--- config.mk ---
export PLATFORM = ihp-sg13g2
export DESIGN_NAME = pong_game_ctrl
export DESIGN_NICKNAME = d
export VERILOG_FILES = /design/src/rtl/pong_pkg.sv /design/src/rtl/pong_axis_step.sv /design/src/rtl/pong_game_ctrl.sv
export SDC_FILE = /design/constraint.sdc
export NUM_CORES = 1
export LEC_CHECK = 0
export ABC_AREA = 1
export BUFFER_PORTS_ARGS = -buffer_cell sg13g2_buf_2
export CAP_MARGIN = 20
export CELL_PAD_IN_SITES_DETAIL_PLACEMENT = 1
export CELL_PAD_IN_SITES_GLOBAL_PLACEMENT = 1
export CORE_UTILIZATION = 48
export CTS_CLUSTER_DIAMETER = 60
export CTS_CLUSTER_SIZE = 4
export DETAILED_ROUTE_END_ITERATION = 8
export HOLD_SLACK_MARGIN = 0.05
export PLACE_DENSITY = 0.87
export SLEW_MARGIN = 10
export SYNTH_ARGS = -nofsm -noshare
export SYNTH_HDL_FRONTEND = slang
export SYNTH_SLANG_ARGS = --single-unit
--- constraint.sdc ---
create_clock -name clk -period 2.8 [get_ports clk]
set_input_delay 0.42 -clock clk [delete_from_list [all_inputs] [get_ports clk]]
set_output_delay 0.42 -clock clk [all_outputs]
set_load 0.01 [all_outputs]
--- src/rtl/pong_pkg.sv ---
// pong_pkg: shared types and constants for the VGA Pong game controller.
//   - pong_state_e : controller state, encoded IDLE=0, PLAY=1, MISS=2, OVER=3
//   - screen, ball and paddle geometry defaults
//   - sat_inc8     : saturating 8-bit increment used for the score
package pong_pkg;

    typedef enum logic [1:0] {
        StIdle = 2'd0,
        StPlay = 2'd1,
        StMiss = 2'd2,
        StOver = 2'd3
    } pong_state_e;

    localparam int unsigned SCREEN_W  = 640;
    localparam int unsigned SCREEN_H  = 480;
    localparam int unsigned BALL_SIZE = 16;

    // Serve point is the ball's top-left corner with the ball centred on screen.
    localparam int unsigned DEF_BALL_X0      = SCREEN_W / 2 - BALL_SIZE / 2;   // 312
    localparam int unsigned DEF_BALL_Y0      = SCREEN_H / 2 - BALL_SIZE / 2;   // 232
    // Ball top at this row means its bottom edge has passed the paddle line.
    localparam int unsigned DEF_MISS_Y       = SCREEN_H - BALL_SIZE - 8;       // 456
    localparam int unsigned DEF_PADDLE_STEP  = 4;
    localparam int unsigned DEF_PADDLE_MAX   = 504;
    localparam int unsigned DEF_LIVES        = 3;
    localparam int unsigned DEF_MISS_FRAMES  = 60;

    function automatic logic [7:0] sat_inc8(input logic [7:0] v);
        return (v == 8'hFF) ? v : v + 8'd1;
    endfunction

endpackage

--- src/rtl/pong_axis_step.sv ---
// pong_axis_step: one axis of ball motion.
//   Holds the position register, direction bit (1 = decrement) and the two
//   sticky collision latches for this axis. At each frame_tick the latches are
//   consumed (OR the same-cycle pulses) and cleared; when enabled the axis
//   applies the hold/bounce/move rule.
// Ports:
//   clk, reset          : clock, async active-high reset
//   frame_tick          : once-per-frame update strobe
//   enable              : apply the motion rule on this tick
//   col_lo, col_hi      : low-side (left/top) and high-side (right/bottom) hits
//   force_dir1          : force direction to 1 after this tick's move
//   load, load_pos/dir  : overriding load of position and direction
//   pos                 : current position
//   pos_next            : position the motion rule would produce this tick
module pong_axis_step #(
    parameter int unsigned  W         = 10,
    parameter logic [W-1:0] RESET_POS = '0
) (
    input  logic         clk,
    input  logic         reset,
    input  logic         frame_tick,
    input  logic         enable,
    input  logic         col_lo,
    input  logic         col_hi,
    input  logic         force_dir1,
    input  logic         load,
    input  logic [W-1:0] load_pos,
    input  logic         load_dir,
    output logic [W-1:0] pos,
    output logic [W-1:0] pos_next
);

    localparam logic [W-1:0] One = W'(1);

    logic [W-1:0] pos_q, pos_d;
    logic         dir_q, dir_d;
    logic         lat_lo_q, lat_lo_d;
    logic         lat_hi_q, lat_hi_d;

    logic         hit_lo, hit_hi, hold, dir_step;

    // Motion rule: simultaneous hits on both sides freeze the axis; otherwise
    // the high side wins, and the move uses the updated direction.
    always_comb begin
        hit_lo   = lat_lo_q | col_lo;
        hit_hi   = lat_hi_q | col_hi;
        hold     = hit_lo & hit_hi;
        dir_step = dir_q;
        if (!hold) begin
            if (hit_hi) begin
                dir_step = 1'b1;
            end else if (hit_lo) begin
                dir_step = 1'b0;
            end
        end
        if (hold) begin
            pos_next = pos_q;
        end else if (dir_step) begin
            pos_next = pos_q - One;
        end else begin
            pos_next = pos_q + One;
        end
    end

    always_comb begin
        pos_d = pos_q;
        dir_d = dir_q;
        if (load) begin
            pos_d = load_pos;
            dir_d = load_dir;
        end else if (frame_tick && enable) begin
            pos_d = pos_next;
            dir_d = dir_step | force_dir1;
        end
    end

    // Latches are cleared on every tick whether or not the axis is enabled,
    // so hits from a frozen frame never leak into play.
    always_comb begin
        lat_lo_d = frame_tick ? 1'b0 : (lat_lo_q | col_lo);
        lat_hi_d = frame_tick ? 1'b0 : (lat_hi_q | col_hi);
    end

    always_ff @(posedge clk or posedge reset) begin
        if (reset) begin
            pos_q    <= RESET_POS;
            dir_q    <= 1'b0;
            lat_lo_q <= 1'b0;
            lat_hi_q <= 1'b0;
        end else begin
            pos_q    <= pos_d;
            dir_q    <= dir_d;
            lat_lo_q <= lat_lo_d;
            lat_hi_q <= lat_hi_d;
        end
    end

    assign pos = pos_q;

endmodule

--- src/rtl/pong_game_ctrl.sv ---
// pong_game_ctrl: frame-rate game controller for VGA Pong.
//   Advances ball, paddle, lives and score once per frame_tick from the
//   renderer's collision pulses and the user inputs. All outputs registered.
// Ports:
//   clk, reset                     : pixel clock, async active-high reset
//   frame_tick                     : one-cycle pulse per frame
//   col_x1/x2/y1/y2                : left/right/top/bottom ball-edge hits
//   col_paddle                     : ball bottom hit the paddle
//   btn_serve                      : serve / restart request pulse
//   pad_left, pad_right            : paddle move levels
//   ball_x, ball_y                 : ball top-left corner
//   paddle_pos                     : paddle left offset
//   lives, score, state            : game status (state IDLE=0 PLAY=1 MISS=2 OVER=3)
module pong_game_ctrl
    import pong_pkg::*;
#(
    parameter int unsigned BALL_X0     = DEF_BALL_X0,
    parameter int unsigned BALL_Y0     = DEF_BALL_Y0,
    parameter int unsigned MISS_Y      = DEF_MISS_Y,
    parameter int unsigned PADDLE_STEP = DEF_PADDLE_STEP,
    parameter int unsigned PADDLE_MAX  = DEF_PADDLE_MAX,
    parameter int unsigned LIVES       = DEF_LIVES,
    parameter int unsigned MISS_FRAMES = DEF_MISS_FRAMES
) (
    input  logic       clk,
    input  logic       reset,
    input  logic       frame_tick,
    input  logic       col_x1,
    input  logic       col_x2,
    input  logic       col_y1,
    input  logic       col_y2,
    input  logic       col_paddle,
    input  logic       btn_serve,
    input  logic       pad_left,
    input  logic       pad_right,
    output logic [9:0] ball_x,
    output logic [8:0] ball_y,
    output logic [8:0] paddle_pos,
    output logic [2:0] lives,
    output logic [7:0] score,
    output logic [1:0] state
);

    localparam logic [9:0] BallX0     = 10'(BALL_X0);
    localparam logic [8:0] BallY0     = 9'(BALL_Y0);
    // The serve tick already takes the first step: right and up.
    localparam logic [9:0] ServeX     = 10'(BALL_X0 + 1);
    localparam logic [8:0] ServeY     = 9'(BALL_Y0 - 1);
    localparam logic [8:0] MissY      = 9'(MISS_Y);
    localparam logic [8:0] PadStep    = 9'(PADDLE_STEP);
    localparam logic [8:0] PadMax     = 9'(PADDLE_MAX);
    localparam logic [8:0] PadReset   = 9'(PADDLE_MAX / 2);
    localparam logic [2:0] LivesInit  = 3'(LIVES);
    localparam logic [7:0] FreezeInit = 8'(MISS_FRAMES);

    pong_state_e state_q, state_d;

    logic [2:0] lives_q, lives_d;
    logic [7:0] score_q, score_d;
    logic [8:0] paddle_q, paddle_d;
    logic [7:0] freeze_q, freeze_d;
    logic       serve_pend_q, serve_pend_d;
    logic       col_paddle_q, col_paddle_d;

    logic       play_en, paddle_eff, serve_eff, freeze_done, miss;
    logic       load_ball, load_x_dir, load_y_dir;
    logic [9:0] load_x_pos;
    logic [8:0] load_y_pos;
    logic [8:0] ball_y_next;
    logic [9:0] unused_ball_x_next;
    logic [9:0] pad_sum;
    logic [8:0] pad_move;

    assign play_en     = (state_q == StPlay);
    assign paddle_eff  = col_paddle_q | col_paddle;
    assign serve_eff   = serve_pend_q | btn_serve;
    assign freeze_done = (freeze_q <= 8'd1);
    assign miss        = (ball_y_next >= MissY);

    // ---------------------------------------------------------------- FSM
    always_ff @(posedge clk or posedge reset) begin
        if (reset) begin
            state_q <= StIdle;
        end else begin
            state_q <= state_d;
        end
    end

    always_comb begin
        state_d = state_q;
        unique case (state_q)
            StIdle: if (frame_tick && serve_eff) state_d = StPlay;
            StPlay: if (frame_tick && miss) state_d = StMiss;
            StMiss: begin
                if (frame_tick && freeze_done) begin
                    state_d = (lives_q == 3'd0) ? StOver : StIdle;
                end
            end
            StOver: if (btn_serve) state_d = StIdle;
            default: state_d = StIdle;
        endcase
    end

    always_comb begin
        load_ball  = 1'b0;
        load_x_pos = BallX0;
        load_y_pos = BallY0;
        load_x_dir = 1'b0;
        load_y_dir = 1'b0;
        lives_d    = lives_q;
        score_d    = score_q;
        freeze_d   = freeze_q;

        // Paddle step with clamping; widened sum so the upper clamp cannot wrap.
        pad_sum = {1'b0, paddle_q} + {1'b0, PadStep};
        if (pad_right && !pad_left) begin
            pad_move = (pad_sum > {1'b0, PadMax}) ? PadMax : pad_sum[8:0];
        end else if (pad_left && !pad_right) begin
            pad_move = (paddle_q < PadStep) ? 9'd0 : paddle_q - PadStep;
        end else begin
            pad_move = paddle_q;
        end
        paddle_d = (frame_tick && state_q != StOver) ? pad_move : paddle_q;

        col_paddle_d = frame_tick ? 1'b0 : (col_paddle_q | col_paddle);
        // A serve press in OVER is the restart itself, not a pending serve.
        if (frame_tick || state_q == StOver) begin
            serve_pend_d = 1'b0;
        end else begin
            serve_pend_d = serve_pend_q | btn_serve;
        end

        unique case (state_q)
            StIdle: begin
                if (frame_tick && serve_eff) begin
                    load_ball  = 1'b1;
                    load_x_pos = ServeX;
                    load_y_pos = ServeY;
                    load_y_dir = 1'b1;
                end
            end
            StPlay: begin
                if (frame_tick) begin
                    if (paddle_eff) score_d = sat_inc8(score_q);
                    if (miss) begin
                        lives_d  = lives_q - 3'd1;
                        freeze_d = FreezeInit;
                    end
                end
            end
            StMiss: begin
                if (frame_tick) begin
                    freeze_d = freeze_done ? 8'd0 : freeze_q - 8'd1;
                    if (freeze_done && lives_q != 3'd0) load_ball = 1'b1;
                end
            end
            StOver: begin
                if (btn_serve) begin
                    load_ball = 1'b1;
                    lives_d   = LivesInit;
                    score_d   = 8'd0;
                end
            end
            default: ;
        endcase
    end

    always_ff @(posedge clk or posedge reset) begin
        if (reset) begin
            lives_q      <= LivesInit;
            score_q      <= 8'd0;
            paddle_q     <= PadReset;
            freeze_q     <= 8'd0;
            serve_pend_q <= 1'b0;
            col_paddle_q <= 1'b0;
        end else begin
            lives_q      <= lives_d;
            score_q      <= score_d;
            paddle_q     <= paddle_d;
            freeze_q     <= freeze_d;
            serve_pend_q <= serve_pend_d;
            col_paddle_q <= col_paddle_d;
        end
    end

    // ---------------------------------------------------------- ball axes
    pong_axis_step #(
        .W         (10),
        .RESET_POS (BallX0)
    ) u_axis_x (
        .clk        (clk),
        .reset      (reset),
        .frame_tick (frame_tick),
        .enable     (play_en),
        .col_lo     (col_x1),
        .col_hi     (col_x2),
        .force_dir1 (1'b0),
        .load       (load_ball),
        .load_pos   (load_x_pos),
        .load_dir   (load_x_dir),
        .pos        (ball_x),
        .pos_next   (unused_ball_x_next)
    );

    pong_axis_step #(
        .W         (9),
        .RESET_POS (BallY0)
    ) u_axis_y (
        .clk        (clk),
        .reset      (reset),
        .frame_tick (frame_tick),
        .enable     (play_en),
        .col_lo     (col_y1),
        .col_hi     (col_y2),
        .force_dir1 (paddle_eff),
        .load       (load_ball),
        .load_pos   (load_y_pos),
        .load_dir   (load_y_dir),
        .pos        (ball_y),
        .pos_next   (ball_y_next)
    );

    assign paddle_pos = paddle_q;
    assign lives      = lives_q;
    assign score      = score_q;
    assign state      = state_q;

endmodule
Yosys cells after proc, flatten, opt, wreduce, memory -nomap -nowiden --
Cells that the tools add are included.
Storage, ports and cells: bits in registers 57, input bits 11, output and inout bits 41, word-level logic and storage cells 134
Operators by class: $add $sub $neg 9, $lt $le $gt $ge 4, equal/unequal tests 15, muxes and demuxes 58, bitwise logic cells 9, reductions and logical operators 24
Operators by type and width (count):
- 2-to-1 mux 9 bit | 8
- 2-to-1 mux 8 bit | 8
- 2-to-1 mux 10 bit | 4
- case mux 8 bit (2 select lines) | 2
- 2-to-1 mux 1 bit | 23
- != test 2 bit, second input constant | 11
- AND reduction 4 bit | 3
- adder 10 x 1 -> 10 bit, second input constant | 1
- adder 9 x 3 -> 10 bit, second input constant | 1
- greater-than comparator 10 x 9 -> 1 bit, second input constant | 1
- 2-to-1 mux 2 bit | 5
- subtractor 10 x 1 -> 10 bit, second input constant | 1
- adder 9 x 1 -> 9 bit, second input constant | 1
- greater-or-equal comparator 9 bit, second input constant | 1
- < comparator 9 x 3 -> 1 bit, second input constant | 1
- 2-to-1 mux 3 bit | 3
- subtractor 9 x 1 -> 9 bit, second input constant | 1
- subtractor 9 x 3 -> 9 bit, second input constant | 1
- adder 8 x 1 -> 8 bit, second input constant | 1
- equality test 8 bit, second input constant | 1
- less-or-equal comparator 8 x 1 -> 1 bit, second input constant | 1
- logical AND 1 bit | 8
- 2-to-1 mux 4 bit | 2
- case mux 2 bit (4 select lines) | 1
- 16 further kinds | 29

Depth between registers and ports, before layout --
Gate-level depths: netlist of the first run.
word-level depth 10, gate-level depth with buffers 23, depth with buffers taken out 22

Cells and area by module --
From an unflattened synthesis of the first run, not the netlist that was laid out.
Unflattened totals: cells, all modules 530, area total of the unflattened synthesis 6926.5 um^2
By module, submodules not included:
- pong_game_ctrl | instances 1, cells each 259, area each 3423.7 um^2, seq. area each 1469.7 um^2
- pong_axis_step at u_axis_x | instances 1, cells each 139, area each 1799.5 um^2, seq. area each 636.9 um^2
- pong_axis_step at u_axis_y | instances 1, cells each 132, area each 1703.3 um^2, seq. area each 587.9 um^2

Worst setup path after synthesis of the first run --
OpenSTA, ideal clock, no wires.
path kind input-to-reg, from input port col_y1, to register lives_q[2], in the netlist lives[2], setup time 0.119 ns, arrival 1.798 ns, data required time 2.681 ns, slack 0.883 ns, stages on the path 22, buffers on the path 2, cells stage by stage nor2_2 -> or2_1 -> nand2_2 -> buf_8 -> nand2_2 -> a21oi_2 -> nand2_2 -> nand3_1 -> nand2_2 -> nand2_2 -> nand3_1 -> nand3_1 -> nand3_1 -> nand2_2 -> nand2_1 -> nand2_1 -> nand2_2 -> nand2_2 -> nand2_2 -> buf_8 -> nand3_1 -> nand2_1
Between the ends: cells in the longest elaborated chain, start to end 9, elaborated cells between the ends (all ways) 10, those cells by class 1 x order compare; 1 x eq/ne; 5 x mux; 2 x bitwise; 1 x reduce/logical
Ends and longest elaborated chain:
- from (decl) | RTL line pong_game_ctrl.sv:30 | input logic col_y1,
- OR 1 bit * | RTL line pong_axis_step.sv:45 | hit_lo = lat_lo_q | col_lo;
- 2-to-1 mux 1 bit | RTL line pong_axis_step.sv:52 | end else if (hit_lo) begin
- 2-to-1 mux 1 bit | RTL line pong_axis_step.sv:50 | if (hit_hi) begin
- 2-to-1 mux 1 bit | RTL line pong_axis_step.sv:49 | if (!hold) begin
- 2-to-1 mux 9 bit | RTL line pong_axis_step.sv:58 | end else if (dir_step) begin
- 2-to-1 mux 9 bit * | RTL line pong_axis_step.sv:56 | if (hold) begin
- greater-or-equal comparator 9 bit * | RTL line pong_game_ctrl.sv:78 | assign miss = (ball_y_next >= MissY);
- != test 2 bit (no line) *
- AND reduction 4 bit (no line) *
- to (signal assigned) | RTL line pong_game_ctrl.sv:170 | lives_q <= LivesInit;
- to (signal assigned) | RTL line pong_game_ctrl.sv:177 | lives_q <= lives_d;
- to (decl) | RTL line pong_game_ctrl.sv:58 | logic [2:0] lives_q, lives_d;
Every way passes the cells marked *; elsewhere a longest branch is shown, timed or not. A chain may end at the register's enable or synchronous reset.

Worst setup path after layout of the first run --
from input port col_y1, to register freeze_q[4]
Between the ends: cells in the longest elaborated chain, start to end 9, elaborated cells between the ends (all ways) 10, those cells by class 1 x order compare; 1 x eq/ne; 5 x mux; 2 x bitwise; 1 x reduce/logical
Ends and longest elaborated chain:
- OR 1 bit * | RTL line pong_axis_step.sv:45
- 2-to-1 mux 1 bit | RTL line pong_axis_step.sv:52
- 2-to-1 mux 1 bit | RTL line pong_axis_step.sv:50
- 2-to-1 mux 1 bit | RTL line pong_axis_step.sv:49
- 2-to-1 mux 9 bit | RTL line pong_axis_step.sv:58
- 2-to-1 mux 9 bit * | RTL line pong_axis_step.sv:56
- greater-or-equal comparator 9 bit * | RTL line pong_game_ctrl.sv:78
- != test 2 bit (no line) *
- AND reduction 4 bit (no line) *
- to (signal assigned) | RTL line pong_game_ctrl.sv:180 | freeze_q <= freeze_d;
- to (decl) | RTL line pong_game_ctrl.sv:61 | logic [7:0] freeze_q, freeze_d;
Marks and branches as above.

==> results of run 1 <==
-- state kept, by name, indices dropped and copies added, names as in the netlist, 2 cells and up --
signal and count:
lives 3, u_axis_x.pos 10, score 8, u_axis_y.pos 9, state 2, paddle_pos 7, freeze_q 8
-- per-stage QoR --
stage / area, um^2 / hold WS, ns
3_5_place_dp: 6880 / 0.2871
4_1_cts: 7016 / 0.3011
3_3_place_gp: 6880 / 0.2828
6_report: 7016 / 0.3007
2_1_floorplan: 6394 / 0.2679
5_1_grt: 7016 / 0.2959
-- power breakdown --
part / total, uW / switching (uW) / internal [uW]
clock network: 293 / 173 / 120
registers: 1620 / 166 / 1460
logic: 1440 / 880 / 562
-- per-layer routing --
metal	up-vias	wire length [um]
Metal2	1519	7593
Metal5	-	0
Metal3	32	5440
Metal1	1777	-
Metal4	0	170
-- logic make-up (layout without fill, tap and decap cells) --
| family | after synthesis | after routing | synth area share [%] |
|---|---|---|---|
| DFF | 55 | 55 | 42.19 |
| other | 1 | 2 | 0.1136 |
| AOI/OAI and AO/OA | 79 | 79 | 11.56 |
| and+or+nand+nor | 261 | 261 | 33.27 |
| buffers and inverters | 85 | 154 | 8.097 |
| xor gates and xnor gates | 21 | 21 | 4.773 |
-- placed cells by master, fill, tap and decap left out, types with 2 or more instances in the layout --
cell type | netlist | routed
nand3_1 | 38 | 38
nor2b_1 | 8 | 8
and3_1 | 2 | 2
tielo | 1 | 2
nand4_1 | 4 | 4
nand2_2 | 13 | 13
xnor2_1 | 19 | 19
o21ai_1 | 46 | 46
buf_4 | 0 | 9
a21oi_1 | 26 | 26
nor3_1 | 13 | 13
dfrbpq_1 | 55 | 55
nand2_1 | 111 | 111
a22oi_1 | 4 | 4
nor2_2 | 4 | 4
a21oi_2 | 2 | 2
nor2_1 | 57 | 57
buf_2 | 0 | 50
nand2b_1 | 5 | 5
inv_1 | 75 | 76
buf_1 | 7 | 18
xor2_1 | 2 | 2
-- how the worst max path moves through the flow --
stage                      start     endpoint  slack, ns
2_1_floorplan             col_y1     lives[2]       0.88
3_3_place_gp              col_y1  freeze_q[4]       0.55
3_5_place_dp              col_y1  freeze_q[6]       0.40
4_1_cts                   col_y1  freeze_q[4]       0.66
5_1_grt        u_axis_y.lat_lo_q  freeze_q[2]       0.43
6_report                  col_y1  freeze_q[4]       0.65
-- final cells by class --
class	count	area, um^2
multi-input combinational	361	3168
clock inverter	1	5.443
tie	2	14.52
clock buffer	9	130.6
timing repair buffer	68	584.2
fill	994	5993
sequential	55	2694
inverter	76	419.1
-- worst max-delay path, cell delays in order --
cell and delay (ns):
buf_2 0.06, nor2_2 0.07, nand2_1 0.07, nand2_2 0.04
nand2_2 0.14, nor2_2 0.10, a21oi_2 0.06, nand2_2 0.04
nand3_1 0.09, nand2_2 0.06, nand2_2 0.05, nand3_1 0.08
nand3_1 0.14, nand3_1 0.09, nand2_2 0.06, nand2_1 0.04
nand2_1 0.07, nand2_2 0.05, nand2_2 0.05, nand2_2 0.03
buf_1 0.16, nand2_2 0.18, nand2_1 0.07, nand2_1 0.06
==> results.yml, run 1 <==
setup_path:
  critPathKind: "in2reg"
  rrSetupSlack_ns: 0.69
  arrival_ns: 2.27
  crit_path_end_kind: "flip-flop"
  worstReg2RegEnd: "freeze_q[4]"
  crit_required_ns: 2.92
  cp_max_fo: 8
  critPathLaunchType: "input pin"
  r2r_start: "u_axis_y.lat_lo_q"
  reg2reg_depth: 23
cts:
  cts_resized: 0
  numCtsBuffers: 9
  cts_max_level: 3
  cts_tree: "done"
  clkTransAtPathRegs_ns: 0.05
  cts_sinks: 55
  cts_root_buffer: "buf_4"
  postCtsSetupBuffers: 0
  cts_buffer_depth: 2
  clock_latency_ns: 0.23
  cts_hold_buf: 0
yosys:
  syn-mean-instance-area_um2: 12.72
  synth.distinct_cells: 29
  ys_ff_latch: 55
  synth_top_cell_by_area: "dfrbpq_1"
  synthFlopType: "dfrbpq_1"
  synth_area_leaders: "dfrbpq_1 (42%), nand2_1 (13%), o21ai_1 (6.5%), nor2_1 (6.5%), inv_1 (6.4%)"
  synth_common_cells: "nand2_1 (111), inv_1 (75), nor2_1 (57)"
  synthCells: 502
  yosysWarnings: 1
  syn-cell-area_mm2: 0.006387
  ys_seq_area_share_pct: 42.19
  yosysMostFrequentCell: "nand2_1"
  yosysTopAreaCellShare_pct: 42.19
placed_design:
  gp_congestion: 0.5053
  dp.cells: 562
  dpl.hpwl_um: 10680
  port_buffers: 49
  pre_cts_ws_ns: 0.3969
worst_hold_path:
  hold_end: "u_axis_x.dir_q"
  min_from: "u_axis_x.dir_q"
  holdPathStages: 2
  hp-class: "reg2reg"
sta:
  hold_viol: 0
  fin_tns_setup_ns: 0
  tightest_slew_ns: 0.4331
  max_freq_mhz: 464.6
  rsz0062_at_grt: "false"
  period_share_pct: 76.88
  worst_slack_ns: 0.6474
  setup_viol: 0
  clock_skew_ns: 0.002863
  drv_slew: 0
  drv_fanout: 0
  period_minus_slack_ns: 2.153
  relSlewSlack_pct: 82.73
final_layout:
  finish.utilization_pct: 53.93
  final_cells: 572
  drive_gt1_share_pct: 14.16
  antenna_cells: 0
  nNetsFinal: 584
  area_growth_pct: 9.858
run_status:
  status: "finished, final reports clean"
detailed_routing:
  vias_per_cell: 5.818
  drt-pass1-iter-count: 4
  wire_per_inst_um: 23.09
  ant_nets: 0
  drc: 0
  vias: 3328
  drt-initial-drc-count: 210
  wl_um: 13210
global_route:
  grt_use_metal4_pct: 0
  grtUsagemetal2_pct: 21.95
  grt_pass1_wl_um: 21770
  grt.busiest_layer: "Metal2"
  grt_max_degree: 9
  antenna_found_initial: 0
  grt_pass1_vias: 3565
  grt_overflow: 0
  grt.metal3_usage_pct: 12.27
  grt_usage_pct: 8.284
floorplanning:
  core_mm2: 0.01301
  num_rows: 30
  die-height_um: 150.4
  io_pins: 52
  n_tap_cell: 0
  die_w_um: 150.4
  dieArea_mm2: 0.02261
  initial_utilization_pct: 49.09
pwr:
  p_total_uw: 3357
  powerDensity_mw_per_mm2: 478.5
  power_leakage_uw: 0.3393
  ir_drop_uv: 7161
job:
  cap_violations: 0
Power figures use the tool's default switching activity.
==> run 2: changes to the inputs <==
--- a/config.mk
+++ b/config.mk
@@ -10,12 +10,12 @@
 export CAP_MARGIN = 20
 export CELL_PAD_IN_SITES_DETAIL_PLACEMENT = 1
 export CELL_PAD_IN_SITES_GLOBAL_PLACEMENT = 1
-export CORE_UTILIZATION = 48
+export CORE_UTILIZATION = 44
 export CTS_CLUSTER_DIAMETER = 60
 export CTS_CLUSTER_SIZE = 4
 export DETAILED_ROUTE_END_ITERATION = 8
 export HOLD_SLACK_MARGIN = 0.05
-export PLACE_DENSITY = 0.87
+export PLACE_DENSITY = 0.8
 export SLEW_MARGIN = 10
 export SYNTH_ARGS = -nofsm -noshare
 export SYNTH_HDL_FRONTEND = slang
==> constraint.sdc (replaced) <==
create_clock -name clk -period 2.1 [get_ports clk]
set_input_delay 0.315 -clock clk [delete_from_list [all_inputs] [get_ports clk]]
set_output_delay 0.315 -clock clk [all_outputs]
set_load 0.01 [all_outputs]
==> run 2 against run 1 <==
Net effect:
- utilization is 2.2 points lower
- combinational power is 45% higher
- hold slack worse by 0.052 ns
- critical path depth is 3 lower
- largest cell class unchanged
- largest power group unchanged
- highest routed layer unchanged
==> results.yml, run 2 (synthesis results as in run 1) <==
detailed_routing:
  drt-initial-drc-count: 206
  vias: 3392
  wl_um: 13670
  wire_per_inst_um: 23.05
  drc: 0
  ant_nets: 0
  drt-pass1-iter-count: 4
  vias_per_cell: 5.720
sta:
  hold_viol: 0
  setup_viol: 0
  period_share_pct: 93.27
  fin_tns_setup_ns: 0
  relSlewSlack_pct: 83.92
  clock_skew_ns: 0.008498
  fin_hold_ws_ns: 0.2486
  period_minus_slack_ns: 1.959
  max_freq_mhz: 510.5
  drv_slew: 0
  tightest_slew_ns: 0.4031
  drv_fanout: 0
final_layout:
  area_growth_pct: 13.89
  finish.utilization_pct: 51.73
  n_fill_cell: 1076
  antenna_cells: 0
  multi_input_area_mm2: 0.003208
  layout_commonest_cell: "nand2_1"
  largest_reg_flops: 10
  most-common-layout-cells: "nand2_1 (100), inv_1 (76), nor2_1 (57)"
  nNetsFinal: 605
  regArea_mm2: 0.002694
  final_cells: 593
  drive_gt1_share_pct: 16.19
setup_path:
  cp_cell_sequence: "nor2_2 -> nand2_2 -> nand2_2 -> nand2_2 -> buf_2 -> buf_1 -> xnor2_1 -> nand2_2 -> nand3_1 -> nand3_1 -> nand3_1 -> nand2_2 -> nand2_2 -> nand2_2 -> nand2_2 -> nand2_2 -> nand2_2 -> buf_8 -> nand2_2 -> nand2_1 -> nand2_1"
  arrival_ns: 2.08
  crit_top_cell: "nand2_2"
  cp_slowest_cell: "dfrbpq_1"
  crit_required_ns: 2.22
  critPathKind: "reg2reg"
  crit_path_end_kind: "flip-flop"
  cp_max_fo: 6
  slowest_delay_ns: 0.19
  critPathLaunchType: "flip-flop"
floorplanning:
  core_mm2: 0.01406
  dieArea_mm2: 0.02417
  initial_utilization_pct: 45.42
  n_tap_cell: 0
  num_rows: 31
  die-height_um: 155.5
  io_pins: 52
  die_w_um: 155.5
job:
  cap_violations: 0
cts:
  cts_hold_buf: 0
  cts_buffer_depth: 2
  cts_max_level: 3
  cts_sinks: 55
  cts_tree: "done"
  clock_latency_ns: 0.24
  numCtsBuffers: 9
  clkTransAtPathRegs_ns: 0.06
  cts_root_buffer: "buf_4"
pwr:
  power_leakage_uw: 0.3876
  p_total_uw: 4638
  ir_drop_uv: 7807
  powerDensity_mw_per_mm2: 637.6
global_route:
  grt_pass1_wl_um: 22070
  grt_usage_pct: 7.828
  grt_overflow: 0
  antenna_found_initial: 0
  grt_pass1_vias: 3484
  grt_max_degree: 9
worst_hold_path:
  hp-class: "in2reg"
placed_design:
  dpl.hpwl_um: 10930
  dp.cells: 571
  port_buffers: 49
  gp_congestion: 0.4791
run_status:
  status: "finished, final reports clean"
==> run 2: layout make-up <==
type                            instances  area share [%]
Timing Repair Buffer                   89           11.03
Clock inverter                          1         0.07483
Inverter                               76           5.762
Sequential cell                        55           37.04
Clock buffer                            9           1.796
Multi-Input combinational cell        361           44.10
Tie cell                                2          0.1996
==> run 2: worst paths after layout <==
path / startpoint / end / slack [ns] / cells after the start
worst max-delay path: u_axis_y.lat_lo_q / state[1] / 0.14 / 21
worst min-delay path: frame_tick / serve_pend_q / 0.25 / 2
worst max register to register: u_axis_y.lat_lo_q / state[1] / 0.14 / 21
worst min register to register: freeze_q[6] / freeze_q[6] / 0.31 / 2
max in group asynchronous: reset / score[4] / 1.18 / 4
min in group asynchronous: reset / u_axis_x.pos[8] / 0.34 / 2
==> run 2: repair_timing <==
action,in CTS,in global routing
endpoints found under the setup margin,0,14
setup buffers,0,12
gates resized for setup,0,18
==> run 2: stage by stage <==
stage,cell area (um^2),setup WS (ns)
after floorplan,6394,0.2880
after global placement,6946,0.08270
after detailed placement,6946,-0.03612
after CTS,7082,0.1073
after global routing,7274,-0.02236
final,7274,0.1413
==> run 2: where the power goes <==
part | switching [uW] | internal [uW]
Clock | 226 | 160
Combinational | 1220 | 867
Sequential | 223 | 1940
==> run 2: worst max-delay path: cells and delay by family, from the launching register on <==
kind | cells | cell delay (ns)
buffers and inverters | 3 | 0.32
xor gates and xnor gates | 1 | 0.11
DFF | 1 | 0.19
and+or+nand+nor | 17 | 1.22
==> run 2: per-layer routing <==
metal   vias to the layer above  wire [um]  global-route usage [%]
Metal1                     1817          -                       -
Metal2                     1529       7933                   21.63
Metal3                       46       5443                   10.90
Metal4                        0        291                 0.03784
Metal5                        -          0                       0
==> run 3: changes to the inputs <==
--- a/config.mk
+++ b/config.mk
@@ -10,12 +10,12 @@
 export CAP_MARGIN = 20
 export CELL_PAD_IN_SITES_DETAIL_PLACEMENT = 1
 export CELL_PAD_IN_SITES_GLOBAL_PLACEMENT = 1
-export CORE_UTILIZATION = 44
+export CORE_UTILIZATION = 40
 export CTS_CLUSTER_DIAMETER = 60
 export CTS_CLUSTER_SIZE = 4
 export DETAILED_ROUTE_END_ITERATION = 8
 export HOLD_SLACK_MARGIN = 0.05
-export PLACE_DENSITY = 0.8
+export PLACE_DENSITY = 0.74
 export SLEW_MARGIN = 10
 export SYNTH_ARGS = -nofsm -noshare
 export SYNTH_HDL_FRONTEND = slang
==> run 3 against run 2 <==
Net effect:
- critical path depth is the same
- sequential cell count stayed put
- via count stayed put
- hold slack improved by 0.0038 ns
- largest cell class unchanged
- combinational power decreased by 2%
- critical path type unchanged
==> results.yml, run 3 (synthesis results as in run 1) <==
run_status:
  status: "finished, final reports clean"
setup_path:
  critPathKind: "reg2reg"
  cp_cell_sequence: "nor2_2 -> or2_1 -> nand2_2 -> nand2_2 -> a21oi_2 -> nand2_2 -> nand3_1 -> nand2_2 -> nand2_2 -> nand3_1 -> nand3_1 -> nand3_1 -> nand2_2 -> nand3_1 -> nand2_2 -> nand2_2 -> nand2_2 -> nand2_2 -> buf_8 -> nand2_2 -> nand2_1"
  slowest_delay_ns: 0.19
  cp_slowest_cell: "dfrbpq_1"
  cp_max_fo: 8
  crit_top_cell: "nand2_2"
  crit_path_end_kind: "flip-flop"
  crit_required_ns: 2.22
  arrival_ns: 2.06
  critPathLaunchType: "flip-flop"
pwr:
  p_total_uw: 4614
  powerDensity_mw_per_mm2: 635.5
  p_sw_share_pct: 36.27
  ir_drop_uv: 13800
  p_int_uw: 2940
  power_leakage_uw: 0.4907
  comb_power_share_pct: 44.5
  p_seq_share_pct: 47.0
  p_switching_uw: 1673
  p_clk_share_pct: 8.5
floorplanning:
  core_mm2: 0.01569
  die-height_um: 161.4
  die_w_um: 161.4
  io_pins: 52
  n_tap_cell: 0
  num_rows: 33
  initial_utilization_pct: 40.71
  dieArea_mm2: 0.02604
cts:
  cts_tree: "done"
  cts_buffer_depth: 2
  cts_max_level: 3
  cts_sinks: 55
  clock_latency_ns: 0.24
  cts_hold_buf: 0
  cts_root_buffer: "buf_4"
  numCtsBuffers: 9
  clkTransAtPathRegs_ns: 0.06
placed_design:
  port_buffers: 49
  dpl.hpwl_um: 10830
  gp_congestion: 0.4752
  pre_cts_ws_ns: -0.05230
  dp.cells: 570
sta:
  tightest_slew_ns: 0.4010
  rsz0062_at_grt: "true"
  fin_tns_setup_ns: 0
  relSlewSlack_pct: 84.01
  clock_skew_ns: 0.007941
  hold_viol: 0
  fin_hold_ws_ns: 0.2524
  drv_slew: 0
  drv_fanout: 0
  setup_viol: 0
  worst_slack_ns: 0.1637
  period_share_pct: 92.20
  max_freq_mhz: 516.5
  period_minus_slack_ns: 1.936
final_layout:
  antenna_cells: 0
  drive_gt1_share_pct: 16.69
  layout_commonest_cell: "nand2_1"
  most-common-layout-cells: "nand2_1 (100), inv_1 (76), nor2_1 (57)"
  n_fill_cell: 1202
  area_growth_pct: 13.66
  nNetsFinal: 605
  largest_reg_flops: 10
  final_cells: 593
global_route:
  grt_usage_pct: 7.341
  grt_pass1_vias: 3614
  grt_pass1_wl_um: 22430
  antenna_found_initial: 0
  grt_max_degree: 9
  grt_overflow: 0
detailed_routing:
  wire_per_inst_um: 23.04
  ant_nets: 0
  drc: 0
  drt-pass1-iter-count: 4
  vias: 3392
  drt-initial-drc-count: 176
  vias_per_cell: 5.720
  wl_um: 13660
job:
  cap_violations: 0
worst_hold_path:
  hp-class: "in2reg"
## run 3: worst paths after layout
| path | from | end | slack (ns) | cells after the start |
|---|---|---|---|---|
| setup reg to reg | u_axis_y.lat_lo_q | freeze_q[6] | 0.16 | 21 |
| setup / recovery | u_axis_y.lat_lo_q | freeze_q[6] | 0.16 | 21 |
| min in group asynchronous | reset | score[2] | 0.39 | 2 |
| hold reg to reg | u_axis_x.dir_q | u_axis_x.dir_q | 0.30 | 2 |
| hold / removal | frame_tick | serve_pend_q | 0.25 | 2 |
| max in group asynchronous | reset | u_axis_y.lat_hi_q | 1.18 | 5 |
## run 3: critical path: cells and delay by family (launching register included)
kind            cells  cell delay [ns]
simple gates       19             1.41
buf+inv             1             0.10
compound gates      1             0.10
flops               1             0.19
## run 3: stage by stage
step                      area [um^2]  utilization [%]
final                            7259            46.28
after CTS                        7100            45.26
after floorplan                  6394                -
after global placement           6964            44.39
after detailed placement         6964            44.39
after global routing             7259            46.28
## run 3: what timing repair did
action                     4_1_cts  5_1_grt
setup endpoints to repair        0       14
resized for setup                0       14
hold endpoints to repair         0        0
setup buffers                    0       13
## run 3: cell type report
cell class / instances / area (um^2) / share of cell area, %
tie cells: 2 / 14.52 / 0.2000
clock inverters: 1 / 5.443 / 0.07498
repair buffers: 89 / 780.2 / 10.75
multi-input cells: 361 / 3213 / 44.26
inverters: 76 / 419.1 / 5.774
clock buffers: 9 / 130.6 / 1.800
flip-flops and latches: 55 / 2696 / 37.14
## run 3: power groups by stage
stage | combinational [uW] | sequential (uW) | clock (uW)
2_1_floorplan | 1350 | 2160 | 0
3_3_place_gp | 1880 | 2170 | 0
3_5_place_dp | 1960 | 2190 | 0
4_1_cts | 1980 | 2170 | 408
5_1_grt | 2340 | 2210 | 446
6_report | 2050 | 2170 | 393
## run 3: per-layer routing
metal	share of wire, %	global-route usage, %	vias to the layer above	routed length, um
Metal1	-	-	1824	-
Metal2	57	19.41	1530	7721
Metal3	41	10.86	38	5620
Metal4	2.3	0.1224	0	318
Metal5	0	0	-	0
